--- config.mk ---
export PLATFORM = ihp-sg13g2
export DESIGN_NAME = alu_exec_unit
export DESIGN_NICKNAME = d
export VERILOG_FILES = /design/src/rtl/alu_exec_unit.sv
export SDC_FILE = /design/constraint.sdc
export NUM_CORES = 1
export LEC_CHECK = 0
export ABC_AREA = 1
export BUFFER_PORTS_ARGS = -buffer_cell sg13g2_buf_2
export CORE_AREA = 25 25 108 111
export CTS_CLUSTER_DIAMETER = 120
export CTS_CLUSTER_SIZE = 7
export DETAILED_ROUTE_END_ITERATION = 16
export DIE_AREA = 0 0 133 136
export PLACE_DENSITY = 0.8
export SLEW_MARGIN = 20
export SYNTH_ARGS = -nofsm -noshare
export SYNTH_HDL_FRONTEND = slang
export SYNTH_SLANG_ARGS = --single-unit
--- constraint.sdc ---
create_clock -name clk -period 1.1 [get_ports clk]
set_input_delay 0.33 -clock clk [delete_from_list [all_inputs] [get_ports clk]]
set_output_delay 0.33 -clock clk [all_outputs]
set_load 0.02 [all_outputs]
--- src/rtl/alu_exec_unit.sv ---
// alu_exec_unit: execute-stage controller wrapped around a 4-bit ALU.
//   Accepts one decoded instruction at a time (IDLE -> EXEC -> WB). It reads
//   the operands from a small register file, drives the ALU from latched
//   registers, captures the ALU result and flags, writes the result back, and
//   presents it downstream until that side accepts it.
//
// Optional feature macro: ALU_EXEC_CMP_EN
//   When defined, op 4'b1111 is CMP: the ALU runs a subtract (mode 4'b0010),
//   only the flags update, and out_data returns the unchanged reg[rd].
//   When undefined, op 4'b1111 is a plain default op and its result is written.
//
// Ports:
//   clk, rst_n                      clock, asynchronous active-low reset
//   in_valid/in_ready               instruction handshake
//   in_op, in_rd, in_rs             ALU mode, destination/A register, B register
//   in_imm, in_use_imm              immediate B operand and B-source select
//   alu_a, alu_b, alu_mode          ALU operand and mode drive (registered)
//   alu_carry_f, alu_borrow_f       flag register bits 0 and 1 going to the ALU
//   alu_c, alu_flags                ALU result and {lt, zero, borrow, carry}
//   out_valid/out_ready             result handshake
//   out_data, out_flags             written-back result and the flag register

module alu_exec_unit #(
  parameter int unsigned NREGS     = 4,
  parameter logic [3:0]  FLAGS_RST = 4'b0000,
  localparam int unsigned RW       = $clog2(NREGS)
) (
  input  logic          clk,
  input  logic          rst_n,
  input  logic          in_valid,
  output logic          in_ready,
  input  logic [3:0]    in_op,
  input  logic [RW-1:0] in_rd,
  input  logic [RW-1:0] in_rs,
  input  logic [3:0]    in_imm,
  input  logic          in_use_imm,
  output logic [3:0]    alu_a,
  output logic [3:0]    alu_b,
  output logic [3:0]    alu_mode,
  output logic          alu_carry_f,
  output logic          alu_borrow_f,
  input  logic [3:0]    alu_c,
  input  logic [3:0]    alu_flags,
  output logic          out_valid,
  input  logic          out_ready,
  output logic [3:0]    out_data,
  output logic [3:0]    out_flags
);

  localparam int unsigned DW = 4;

  localparam logic [3:0] OP_ADC = 4'b0001;
  localparam logic [3:0] OP_SBB = 4'b0011;
  localparam logic [3:0] OP_CMP = 4'b1111;
  localparam logic [3:0] MODE_SUB = 4'b0010;

  localparam int unsigned FL_CARRY  = 0;
  localparam int unsigned FL_BORROW = 1;
  localparam int unsigned FL_ZERO   = 2;
  localparam int unsigned FL_LT     = 3;

  // Reject register-file sizes the port widths cannot describe.
  if (NREGS < 2 || NREGS > 4 || (NREGS & (NREGS - 1)) != 0) begin : g_bad_nregs
    $error("alu_exec_unit: NREGS must be 2 or 4");
  end

  typedef enum logic [1:0] {
    IDLE = 2'd0,
    EXEC = 2'd1,
    WB   = 2'd2
  } state_t;

  state_t state_q, state_d;

  logic          in_ready_q, in_ready_d;
  logic          out_valid_q, out_valid_d;
  logic          accept;
  logic          capture;

  logic [DW-1:0] a_q;
  logic [DW-1:0] b_q;
  logic [DW-1:0] mode_q;
  logic [DW-1:0] op_q;
  logic [RW-1:0] rd_q;
  logic [DW-1:0] flags_q, flags_d;
  logic [DW-1:0] out_data_q;
  logic [DW-1:0] regs [NREGS];

  logic          in_is_cmp;
  logic          is_cmp;

  // CMP decode for the incoming op (mode remap) and the latched op (no write).
`ifdef ALU_EXEC_CMP_EN
  assign in_is_cmp = (in_op == OP_CMP);
  assign is_cmp    = (op_q == OP_CMP);
`else
  assign in_is_cmp = 1'b0;
  assign is_cmp    = 1'b0;
`endif

  // State register.
  always_ff @(posedge clk or negedge rst_n) begin
    if (!rst_n) begin
      state_q     <= IDLE;
      in_ready_q  <= 1'b1;
      out_valid_q <= 1'b0;
    end else begin
      state_q     <= state_d;
      in_ready_q  <= in_ready_d;
      out_valid_q <= out_valid_d;
    end
  end

  // Next state; handshake outputs are registered from the next state.
  always_comb begin
    state_d     = state_q;
    accept      = 1'b0;
    capture     = 1'b0;
    in_ready_d  = 1'b0;
    out_valid_d = 1'b0;
    unique case (state_q)
      IDLE: begin
        if (in_valid && in_ready_q) begin
          accept  = 1'b1;
          state_d = EXEC;
        end
      end
      EXEC: begin
        capture = 1'b1;
        state_d = WB;
      end
      WB: begin
        if (out_valid_q && out_ready) begin
          state_d = IDLE;
        end
      end
      default: state_d = IDLE;
    endcase
    in_ready_d  = (state_d == IDLE);
    out_valid_d = (state_d == WB);
  end

  // Flag merge: zero/lt always follow the ALU, carry/borrow only on their ops.
  always_comb begin
    flags_d           = flags_q;
    flags_d[FL_ZERO]  = alu_flags[FL_ZERO];
    flags_d[FL_LT]    = alu_flags[FL_LT];
    if (op_q == OP_ADC) begin
      flags_d[FL_CARRY] = alu_flags[FL_CARRY];
    end
    if (op_q == OP_SBB) begin
      flags_d[FL_BORROW] = alu_flags[FL_BORROW];
    end
  end

  // Operand latch at accept; the ALU is driven only from these registers.
  always_ff @(posedge clk or negedge rst_n) begin
    if (!rst_n) begin
      a_q    <= '0;
      b_q    <= '0;
      mode_q <= '0;
      op_q   <= '0;
      rd_q   <= '0;
    end else if (accept) begin
      a_q    <= regs[in_rd];
      b_q    <= in_use_imm ? in_imm : regs[in_rs];
      mode_q <= in_is_cmp ? MODE_SUB : in_op;
      op_q   <= in_op;
      rd_q   <= in_rd;
    end
  end

  // Result capture at the end of EXEC; held through WB.
  always_ff @(posedge clk or negedge rst_n) begin
    if (!rst_n) begin
      flags_q    <= FLAGS_RST;
      out_data_q <= '0;
    end else if (capture) begin
      flags_q    <= flags_d;
      out_data_q <= is_cmp ? a_q : alu_c;
    end
  end

  // Register file; reads happen only in IDLE so they never race this write.
  always_ff @(posedge clk or negedge rst_n) begin
    if (!rst_n) begin
      regs <= '{default: '0};
    end else if (capture && !is_cmp) begin
      regs[rd_q] <= alu_c;
    end
  end

  assign in_ready     = in_ready_q;
  assign out_valid    = out_valid_q;
  assign out_data     = out_data_q;
  assign out_flags    = flags_q;
  assign alu_a        = a_q;
  assign alu_b        = b_q;
  assign alu_mode     = mode_q;
  assign alu_carry_f  = flags_q[FL_CARRY];
  assign alu_borrow_f = flags_q[FL_BORROW];

endmodule
After elaboration in Yosys (flattened, before gate mapping)
Cells that the tools add are included.
{"block": "totals", "n_memories": 0, "mem_bits_ro": 0, "ff_bits": 42, "mem_bits_rw": 0, "word_cells": 50, "latch_bits": 0, "in_bits": 25, "output_inout_bits": 24}
{"block": "classes", "n_bitwise": 3, "n_eq_ne": 5, "addsub": 0, "multipliers": 0, "order_cmp": 4, "shift": 0, "muxes": 16, "div": 0, "n_reduce_logical": 7}
{"operator": "$mux W4", "count": 6}
{"operator": "$bmux W4 S2", "count": 2}
{"operator": "$bwmux W16", "count": 1}
{"operator": "$ge A3 B3 Y1 const B", "count": 3}
{"operator": "$not A2 Y3", "count": 3}
{"operator": "$demux W4 S2", "count": 1}
{"operator": "$pmux W2 S3", "count": 1}
{"operator": "$eq A2 B2 Y1 const B", "count": 2}
{"operator": "$eq A4 B1 Y1 const B", "count": 1}
{"operator": "$eq A4 B2 Y1 const B", "count": 1}
{"operator": "$logic_not A2 Y1", "count": 2}
{"operator": "$mux W2", "count": 2}
{"operator": "$reduce_and A2 Y1", "count": 2}
{"operator": "$logic_and A1 B1 Y1", "count": 3}
{"operator": "$lt A3 B1 Y1 const B", "count": 1}
{"operator": "$mux W1", "count": 3}
{"operator": "$eq A2 B1 Y1 const B", "count": 1}

Longest topological paths before layout
Gate-level depths: netlist of run 1.
{"block": "logic_depth", "depth_word": 6, "mapped_depth": 8, "depth_no_buf": 7}

Worst setup path after synthesis of run 1
OpenSTA, ideal clock, no wires.
{"block": "synth_timing", "path_type": "input to register", "startpoint": "input port in_valid", "endpoint": "register b_q[2] (netlist: alu_b[2])", "path_buffers": 1, "required_ns": 0.983, "setup_ns": 0.117, "arrival_ns": 0.792, "stages": 7, "path_slack_ns": 0.191, "path_cell_list": "nand2_2 > nor2b_2 > inv_4 > buf_8 > a21oi_2 > nand2_1 > nand2_1"}
{"block": "synth_via", "elab_chain_cells": 3}
{"element": "start: declaration", "line": "30", "rtl": "input logic in_valid,"}
{"element": "$logic_and A1 B1 Y1", "line": "123", "rtl": "if (in_valid && in_ready_q) begin"}
{"element": "$mux W1", "line": "123"}
{"element": "$mux W1", "line": "121", "rtl": "unique case (state_q)"}
{"element": "end signal: assignment", "line": "166", "rtl": "b_q <= in_use_imm ? in_imm : regs[in_rs];"}
{"element": "end: declaration", "line": "81", "rtl": "logic [DW-1:0] b_q;"}
No other way between the ends.
A chain may end at the register's enable or synchronous reset.

Worst setup path in the final report of run 1
{"block": "layout_timing", "startpoint": "register state_q[0]", "endpoint": "register out_data_q[0] (netlist: out_data[0])"}
{"block": "layout_via", "elab_chain_cells": 2}
{"element": "start: declaration", "line": "73", "rtl": "state_t state_q, state_d;"}
{"element": "start signal: assignment", "line": "108", "rtl": "state_q <= state_d;"}
{"element": "$eq A2 B1 Y1", "line": "121"}
{"element": "$mux W1", "line": "121"}
{"element": "end signal: assignment", "line": "180", "rtl": "out_data_q <= is_cmp ? a_q : alu_c;"}
{"element": "end: declaration", "line": "86", "rtl": "logic [DW-1:0] out_data_q;"}
No other way between the ends.

==> results of run 1 <==
==> placed cells by master (no fill, tap or decap) <==
cell / count
nand3b_1: 1
buf_1: 15
inv_4: 1
inv_2: 1
buf_2: 51
mux2_2: 2
nor3_1: 1
nor2b_2: 1
nand3_1: 13
nor2_2: 2
buf_4: 9
nand2b_1: 6
mux2_1: 2
inv_1: 33
nor2b_1: 4
nand2_1: 68
nor2_1: 12
o21ai_1: 30
a21oi_2: 1
nand2_2: 1
a21oi_1: 11
dfrbpq_1: 41
==> sequential cells by signal, indices dropped and copies added, names as in the netlist <==
name / cells
op_q: 4
in_ready: 1
state_q: 1
out_flags: 4
out_valid: 1
rd_q: 2
out_data: 4
regs: 16
alu_b: 4
alu_a: 4
==> metal layers <==
layer,vias to the layer above,track usage,wire length (um)
Metal5,-,0,0
Metal1,910,-,-
Metal3,27,0.0853,3070
Metal2,737,0.136,3690
Metal4,0,0,79
==> stage by stage <==
stage	power [mW]	util	cells	cell area, um^2
global placement	4.85	0.591	290	4060
CTS	5.57	0.615	306	4230
floorplan	4.32	-	235	3610
global route	5.84	0.616	306	4230
finish	5.53	0.616	306	4230
detailed placement	4.90	0.591	290	4060
==> power groups by stage <==
stage / sequential [mW] / clock, mW / combinational, mW
after detailed placement: 3.31 / 0 / 1.59
after floorplan: 3.45 / 0 / 0.875
final: 3.28 / 0.662 / 1.59
after global placement: 3.30 / 0 / 1.55
after global routing: 3.34 / 0.727 / 1.77
after CTS: 3.29 / 0.674 / 1.61
==> critical path: stages (launching register included) <==
cell and delay [ns]:
dfrbpq_1 0.20, inv_1 0.06, nor2_2 0.11, buf_1 0.18, buf_2 0.16, nor2_1 0.05, a21oi_1 0.07
==> cell families (layout without fill, tap and decap cells) <==
kind of cell    count (synthesis)  count (layout)  synth area share
compound gates                 42              42             0.107
mux                             4               4            0.0211
buf+inv                        39             110            0.0779
flops                          41              41             0.557
simple gates                  109             109             0.237
==> final timing paths <==
check,startpoint,to,cells after the start,slack [ns]
max,state_q[0],out_data[0],6,0.15
min,in_op[1],op_q[1],3,0.27
max reg2reg,state_q[0],out_data[0],6,0.15
min reg2reg,alu_b[1],alu_b[1],2,0.29
max in group asynchronous,rst_n,alu_b[1],2,0.46
min in group asynchronous,rst_n,regs[7],1,0.36
==> area by class of cell <==
type	count	area, um^2
clock inverter	7	38.1
fill	380	2640
timing repair buffer	66	572
clock buffer	9	131
multi-input combinational	155	1320
inverter	28	160
sequential	41	2010
==> repair_timing <==
| action | CTS | global route |
|---|---|---|
| endpoints found under the setup margin | 0 | 2 |
| endpoints found under the hold margin | 0 | 0 |
| setup buffers | 0 | 0 |
| gates resized for setup | 0 | 1 |
==> metrics, run 1 <==
Taps Inserted 0; antenna violation net count after detailed routing 0; Tcrit/Tclk final 0.860; fin crit period 0.946 ns; I/O Buffers 48; critical path class reg -> reg; Peak Freq 1.06 GHz; DRC errors left 0; Yosys top cell area share 0.557; most frequent cells after synthesis nand2_1 (68), dfrbpq_1 (41), o21ai_1 (30), inv_1 (26), nand3_1 (13); P_leak 184 nW; row cnt 22; synth warn 1; Total Routed Length 6830 um; worst slew pin tran 0.205 ns; Logic pwr share 0.287; Die Span Y 136 um; clock-pin slew on the worst setup and hold paths 0.04 ns; initial antenna violation count 0; Worst slew margin 0.918; cts hold-fix bufs 0; Seq cells post-synth 41; worst setup margin 0.154 ns; Layout Skew 0.00476 ns; layout cell share with drive strength beyond 1 0.225; Pins Over Slew Limit 0; Avg Inst Size Synth 15.4 um^2; CTS sink count 41; RD Place Congestion 0.517; post-synth net total 260; Die Area 18100 um^2; pre-CTS WS 0.0803 ns; HPWL after detailed placement 5450 um; Cell Area, Synth 3610 um^2; RSZ-0062 raised after global routing false; cts bufs inserted 9; Post-Syn Instances 235; sequential element share of the synthesized area 0.557; Total GRT Usage 0.0537; largest net degree at the start of global routing 9; Initial DRC Count 76; Net Sw Power 1.54 mW; power share of the clock group 0.120; CTS max path bufs 2; Vias/cell 5.47; Core Area 6870 um^2; number of global-route vias before repair 1709; # H-tree levels 3; status complete, no violations; Worst IR Drop VDD 12100 uV; Startpoint Class register; worst path required time 1.20 ns; pins over their fanout limit 0; CTS root buffer buf_4; Antenna Cells 0; area delta synth->final 17.1%; nets 326; Hold WC Path Type in -> reg; later-pin clock latency in the skew report 0.23 ns; CTS tree built; Initial Util 0.526; Synth Flop Type dfrbpq_1; setup_tns 0 ns; synth top area cells dfrbpq_1 (56%), nand2_1 (14%), o21ai_1 (7.5%); Max-Cap Viols 0; Seq pwr share 0.594; first-pass iteration count of the detailed router 4; total number of vias 1674; # setup viols final 0; power per cell area 1310 nW/um^2; Top Ports 49; Critical Path End Type register; Internal Pwr Total 3.99 mW; Hold Vio Cnt, Final 0; first-pass GRT wire length 10600 um; Worst EP arrival 1.04 ns; global route overflow 0; Die W 133 um; Wirelength per Cell 22.3 um; Synth area leader dfrbpq_1; CP Max Fanout 8; Distinct cells, synth 22; top-count cell post-synth nand2_1; Min Hold Slack 0.269 ns; switching share of total power 0.279
No activity file was read; power rests on OpenSTA's default activity.
==> run 2, diff against run 1 <==
--- a/config.mk
+++ b/config.mk
@@ -12,6 +12,7 @@
 export CTS_CLUSTER_SIZE = 7
 export DETAILED_ROUTE_END_ITERATION = 16
 export DIE_AREA = 0 0 133 136
+export GPL_TIMING_DRIVEN = 0
 export PLACE_DENSITY = 0.8
 export SLEW_MARGIN = 20
 export SYNTH_ARGS = -nofsm -noshare
==> metrics, run 2 (synthesis gave the netlist of run 1 again) <==
RD Place Congestion 0.517; Largest delay share family, worst path buffers and inverters; Slowest cell on crit path buf_1; critical path's largest stage delay 0.26 ns; fin crit period 1.02 ns; clock-pin slew on the worst setup and hold paths 0.04 ns; total number of vias 1716; first-pass iteration count of the detailed router 4; initial antenna violation count 0; Min Hold Slack 0.275 ns; Taps Inserted 0; CTS sink count 41; Core Area 6870 um^2; CTS root buffer buf_4; global route overflow 0; design area 4330 um^2; largest net degree at the start of global routing 9; Die Area 18100 um^2; fill cell count 368; fin util 0.630; Worst slew margin 0.905; Tcrit/Tclk final 0.926; Top reg by flops regs; RSZ-0062 raised after global routing false; CTS tree built; HPWL after detailed placement 5530 um; max reg flops 16; Vias/cell 5.46; Top Ports 49; power share of the clock group 0.119; Critical Path End Type async pin; CTS max path bufs 2; layout cell share with drive strength beyond 1 0.239; Worst IR Drop VDD 6090 uV; Internal Pwr Total 4.06 mW; CP Max Fanout 8; critical path class in -> async; Die W 133 um; Wirelength per Cell 22.3 um; WP buf/inv 4; Top cell by count, worst path buf_1; pins over their fanout limit 0; status complete, no violations; Layout Skew 0.00596 ns; Antenna Cells 0; Worst EP arrival 1.06 ns; nets 334; Initial Util 0.526; Net Sw Power 1.56 mW; FF+latch area 2010 um^2; # setup viols final 0; Logic pwr share 0.294; Max-Cap Viols 0; Peak Freq 0.982 GHz; Die Span Y 136 um; cts bufs inserted 9; worst path required time 1.14 ns; first-pass GRT wire length 10700 um; antenna violation net count after detailed routing 0; most frequent cells in the layout nand2_1 (68), buf_2 (55), dfrbpq_1 (41); Startpoint Class primary input; power per cell area 1300 nW/um^2; crit path cell chain buf_2 -> buf_1 -> buf_1 -> buf_1; worst slew pin tran 0.239 ns; Hold WC Path Type in -> reg; Initial DRC Count 102; DRC errors left 0; most common cell after layout, fill and taps aside nand2_1; Total Routed Length 7000 um; later-pin clock latency in the skew report 0.22 ns; row cnt 22; Total GRT Usage 0.0546; Seq pwr share 0.587; area of the multi-input gates 1320 um^2; switching share of total power 0.277; cts hold-fix bufs 0; Hold Vio Cnt, Final 0; # H-tree levels 3; DP Area 4130 um^2; number of global-route vias before repair 1763; I/O Buffers 48; area delta synth->final 19.9%; P_leak 183 nW; Pins Over Slew Limit 0
==> run 2: what timing repair did <==
| action | CTS | global route |
|---|---|---|
| setup buffers | 2 | 1 |
| setup endpoints to repair | 2 | 4 |
| gates resized for setup | 0 | 2 |
==> run 2: through the flow <==
step	setup slack (ns)	instances	setup TNS, ns	total power, mW
floorplan	0.191	235	0	4.32
global placement	0.0294	283	0	4.88
detailed placement	-0.158	295	-2.74	4.97
CTS	0.0489	313	0	5.65
global route	0.0129	314	0	5.94
finish	0.0815	314	0	5.62
==> run 2: final cells by class <==
type                            count  share of cell area
Multi-Input combinational cell    155               0.305
Buffer                             11              0.0281
Sequential cell                    41               0.464
Timing Repair Buffer               63               0.127
Clock buffer                        9              0.0302
Clock inverter                      7             0.00881
Inverter                           28              0.0369
==> run 2: metal layers <==
metal	vias to the layer above	track usage	routed length [um]
Metal5	-	0	0
Metal4	0	0	159
Metal3	33	0.0910	3300
Metal2	750	0.133	3540
Metal1	933	-	-
==> run 2: power groups by stage <==
stage	registers, mW	clock network (mW)	logic (mW)
2_1_floorplan	3.45	0	0.875
3_3_place_gp	3.30	0	1.58
3_5_place_dp	3.32	0	1.65
4_1_cts	3.30	0.684	1.66
5_1_grt	3.37	0.744	1.83
6_report	3.30	0.669	1.65
==> run 2: worst paths after layout <==
kind	from	end	slack [ns]	cells past startpoint
worst min-delay path	in_op[0]	op_q[0]	0.28	3
max in group clk	state_q[0]	out_flags[2]	0.12	5
worst max register to register	state_q[0]	out_flags[2]	0.12	5
min in group asynchronous	rst_n	alu_b[3]	0.45	2
worst min register to register	alu_b[3]	alu_b[3]	0.29	2
worst max-delay path	rst_n	regs[3]	0.08	4
==> run 2: worst register-to-register path, delay by kind of cell (launching register included) <==
| family | cells | stage delay (ns) |
|---|---|---|
| muxes | 1 | 0.19 |
| and+or+nand+nor | 1 | 0.14 |
| buffers and inverters | 3 | 0.34 |
| DFF | 1 | 0.20 |
==> run 3, diff against run 2 <==
--- a/config.mk
+++ b/config.mk
@@ -7,13 +7,16 @@
 export LEC_CHECK = 0
 export ABC_AREA = 1
 export BUFFER_PORTS_ARGS = -buffer_cell sg13g2_buf_2
-export CORE_AREA = 25 25 108 111
+export CELL_PAD_IN_SITES_DETAIL_PLACEMENT = 1
+export CELL_PAD_IN_SITES_GLOBAL_PLACEMENT = 1
+export CORE_AREA = 25 25 119 122
 export CTS_CLUSTER_DIAMETER = 120
 export CTS_CLUSTER_SIZE = 7
 export DETAILED_ROUTE_END_ITERATION = 16
-export DIE_AREA = 0 0 133 136
+export DIE_AREA = 0 0 144 147
 export GPL_TIMING_DRIVEN = 0
-export PLACE_DENSITY = 0.8
+export PLACE_DENSITY_LB_ADDON = 0.1
+export SKIP_CTS_REPAIR_TIMING = 1
 export SLEW_MARGIN = 20
 export SYNTH_ARGS = -nofsm -noshare
 export SYNTH_HDL_FRONTEND = slang
==> constraint.sdc (replaced) <==
create_clock -name clk -period 0.94 [get_ports clk]
set_input_delay 0.282 -clock clk [delete_from_list [all_inputs] [get_ports clk]]
set_output_delay 0.282 -clock clk [all_outputs]
set_load 0.02 [all_outputs]
==> metrics, run 3 (synthesis gave the netlist of run 1 again) <==
global route overflow 0; Worst slew margin 0.902; Core Area 8800 um^2; # setup viols final 0; Antenna Cells 0; critical path class reg -> reg; largest net degree at the start of global routing 9; row cnt 25; CTS max path bufs 2; Die W 144 um; status complete, no violations; HPWL after detailed placement 6110 um; max reg flops 16; DR WL Metal4 93 um; Worst EP arrival 1.02 ns; DRC errors left 0; number of global-route vias before repair 1846; first-pass iteration count of the detailed router 4; Peak Freq 1.09 GHz; pins over their fanout limit 0; later-pin clock latency in the skew report 0.24 ns; Max-Cap Viols 0; area delta synth->final 23.5%; RD Place Congestion 0.476; most frequent cells in the layout nand2_1 (68), buf_2 (55), dfrbpq_1 (39); Vias/cell 5.35; layout cell share with drive strength beyond 1 0.252; area of the multi-input gates 1320 um^2; Total Routed Length 8010 um; Initial DRC Count 78; Initial Util 0.410; Top Ports 49; Pins Over Slew Limit 0; Top reg by flops regs; Layout Skew 0.00790 ns; power per cell area 1520 nW/um^2; Die Area 21200 um^2; CP Max Fanout 7; most common cell after layout, fill and taps aside nand2_1; cts bufs inserted 9; I/O Buffers 48; first-pass GRT wire length 12200 um; Critical Path End Type register; Taps Inserted 0; Wirelength per Cell 24.9 um; Worst IR Drop VDD 22400 uV; Metal2 WL 4480 um; fill cell count 633; Die Span Y 147 um; clock-pin slew on the worst setup and hold paths 0.05 ns; Total GRT Usage 0.0524; WL Metal3 3440 um; RSZ-0062 raised after global routing true; Hold WC Path Type in -> reg; worst path required time 1.04 ns; Startpoint Class register; power after layout 6.77 mW; nets 342; CTS root buffer buf_4; FF+latch area 2010 um^2; total number of vias 1722; worst slew pin tran 0.246 ns; antenna violation net count after detailed routing 0; fin crit period 0.918 ns; P_leak 265 nW; critical path launch point state_q[0]; Hold Vio Cnt, Final 0; hold path startpoint in_op[0]; CTS tree built; DP Area 4130 um^2; design area 4460 um^2; CTS sink count 41; initial antenna violation count 0; fin util 0.506; # H-tree levels 3; Tcrit/Tclk final 0.976; reg2reg start state_q[0]
run 3: metrics by stage:
| stage | setup WS, ns | hold WS (ns) | cells | setup TNS (ns) |
|---|---|---|---|---|
| 2_1_floorplan | 0.0608 | 0.268 | 235 | 0 |
| 3_3_place_gp | -0.118 | 0.279 | 283 | -5.02 |
| 3_5_place_dp | -0.237 | 0.283 | 295 | -3.33 |
| 4_1_cts | -0.166 | 0.202 | 311 | -1.38 |
| 5_1_grt | -0.0452 | 0.205 | 322 | -0.352 |
| 6_report | 0.0224 | 0.217 | 322 | 0 |
run 3: cell type report:
cell class,instances,area share
repair buffers,71,0.150
clock buffers,9,0.0293
inverters,28,0.0358
plain buffers,11,0.0285
multi-input cells,155,0.296
flip-flops and latches,41,0.452
clock inverters,7,0.00855
run 3: layer usage:
| layer | track usage | up-vias | part of all wire |
|---|---|---|---|
| Metal5 | 0 | - | 0 |
| Metal4 | 0 | 0 | 0.012 |
| Metal1 | - | 949 | - |
| Metal3 | 0.0808 | 21 | 0.43 |
| Metal2 | 0.136 | 752 | 0.56 |
run 3: worst max-delay path, stage by stage, from the launching register on:
cell and delay, ns:
dfrbpq_2 0.20, inv_1 0.06, nor2_2 0.14, buf_2 0.12, buf_1 0.07, nand3_1 0.11
o21ai_1 0.10
run 3: path summary, 6_finish.rpt:
kind                           endpoint  slack [ns]  cells after the start
hold / removal                  op_q[0]        0.22                      3
hold reg to reg                 regs[1]        0.30                      2
min in group asynchronous    state_q[0]        0.40                      2
setup / recovery           out_flags[0]        0.02                      6
setup reg to reg           out_flags[0]        0.02                      6
max in group asynchronous      alu_a[3]        0.19                      3
run 3: power breakdown:
part	total (mW)	switching [mW]	internal [mW]
logic	2.10	1.12	0.983
clock network	0.812	0.437	0.374
registers	3.85	0.336	3.52
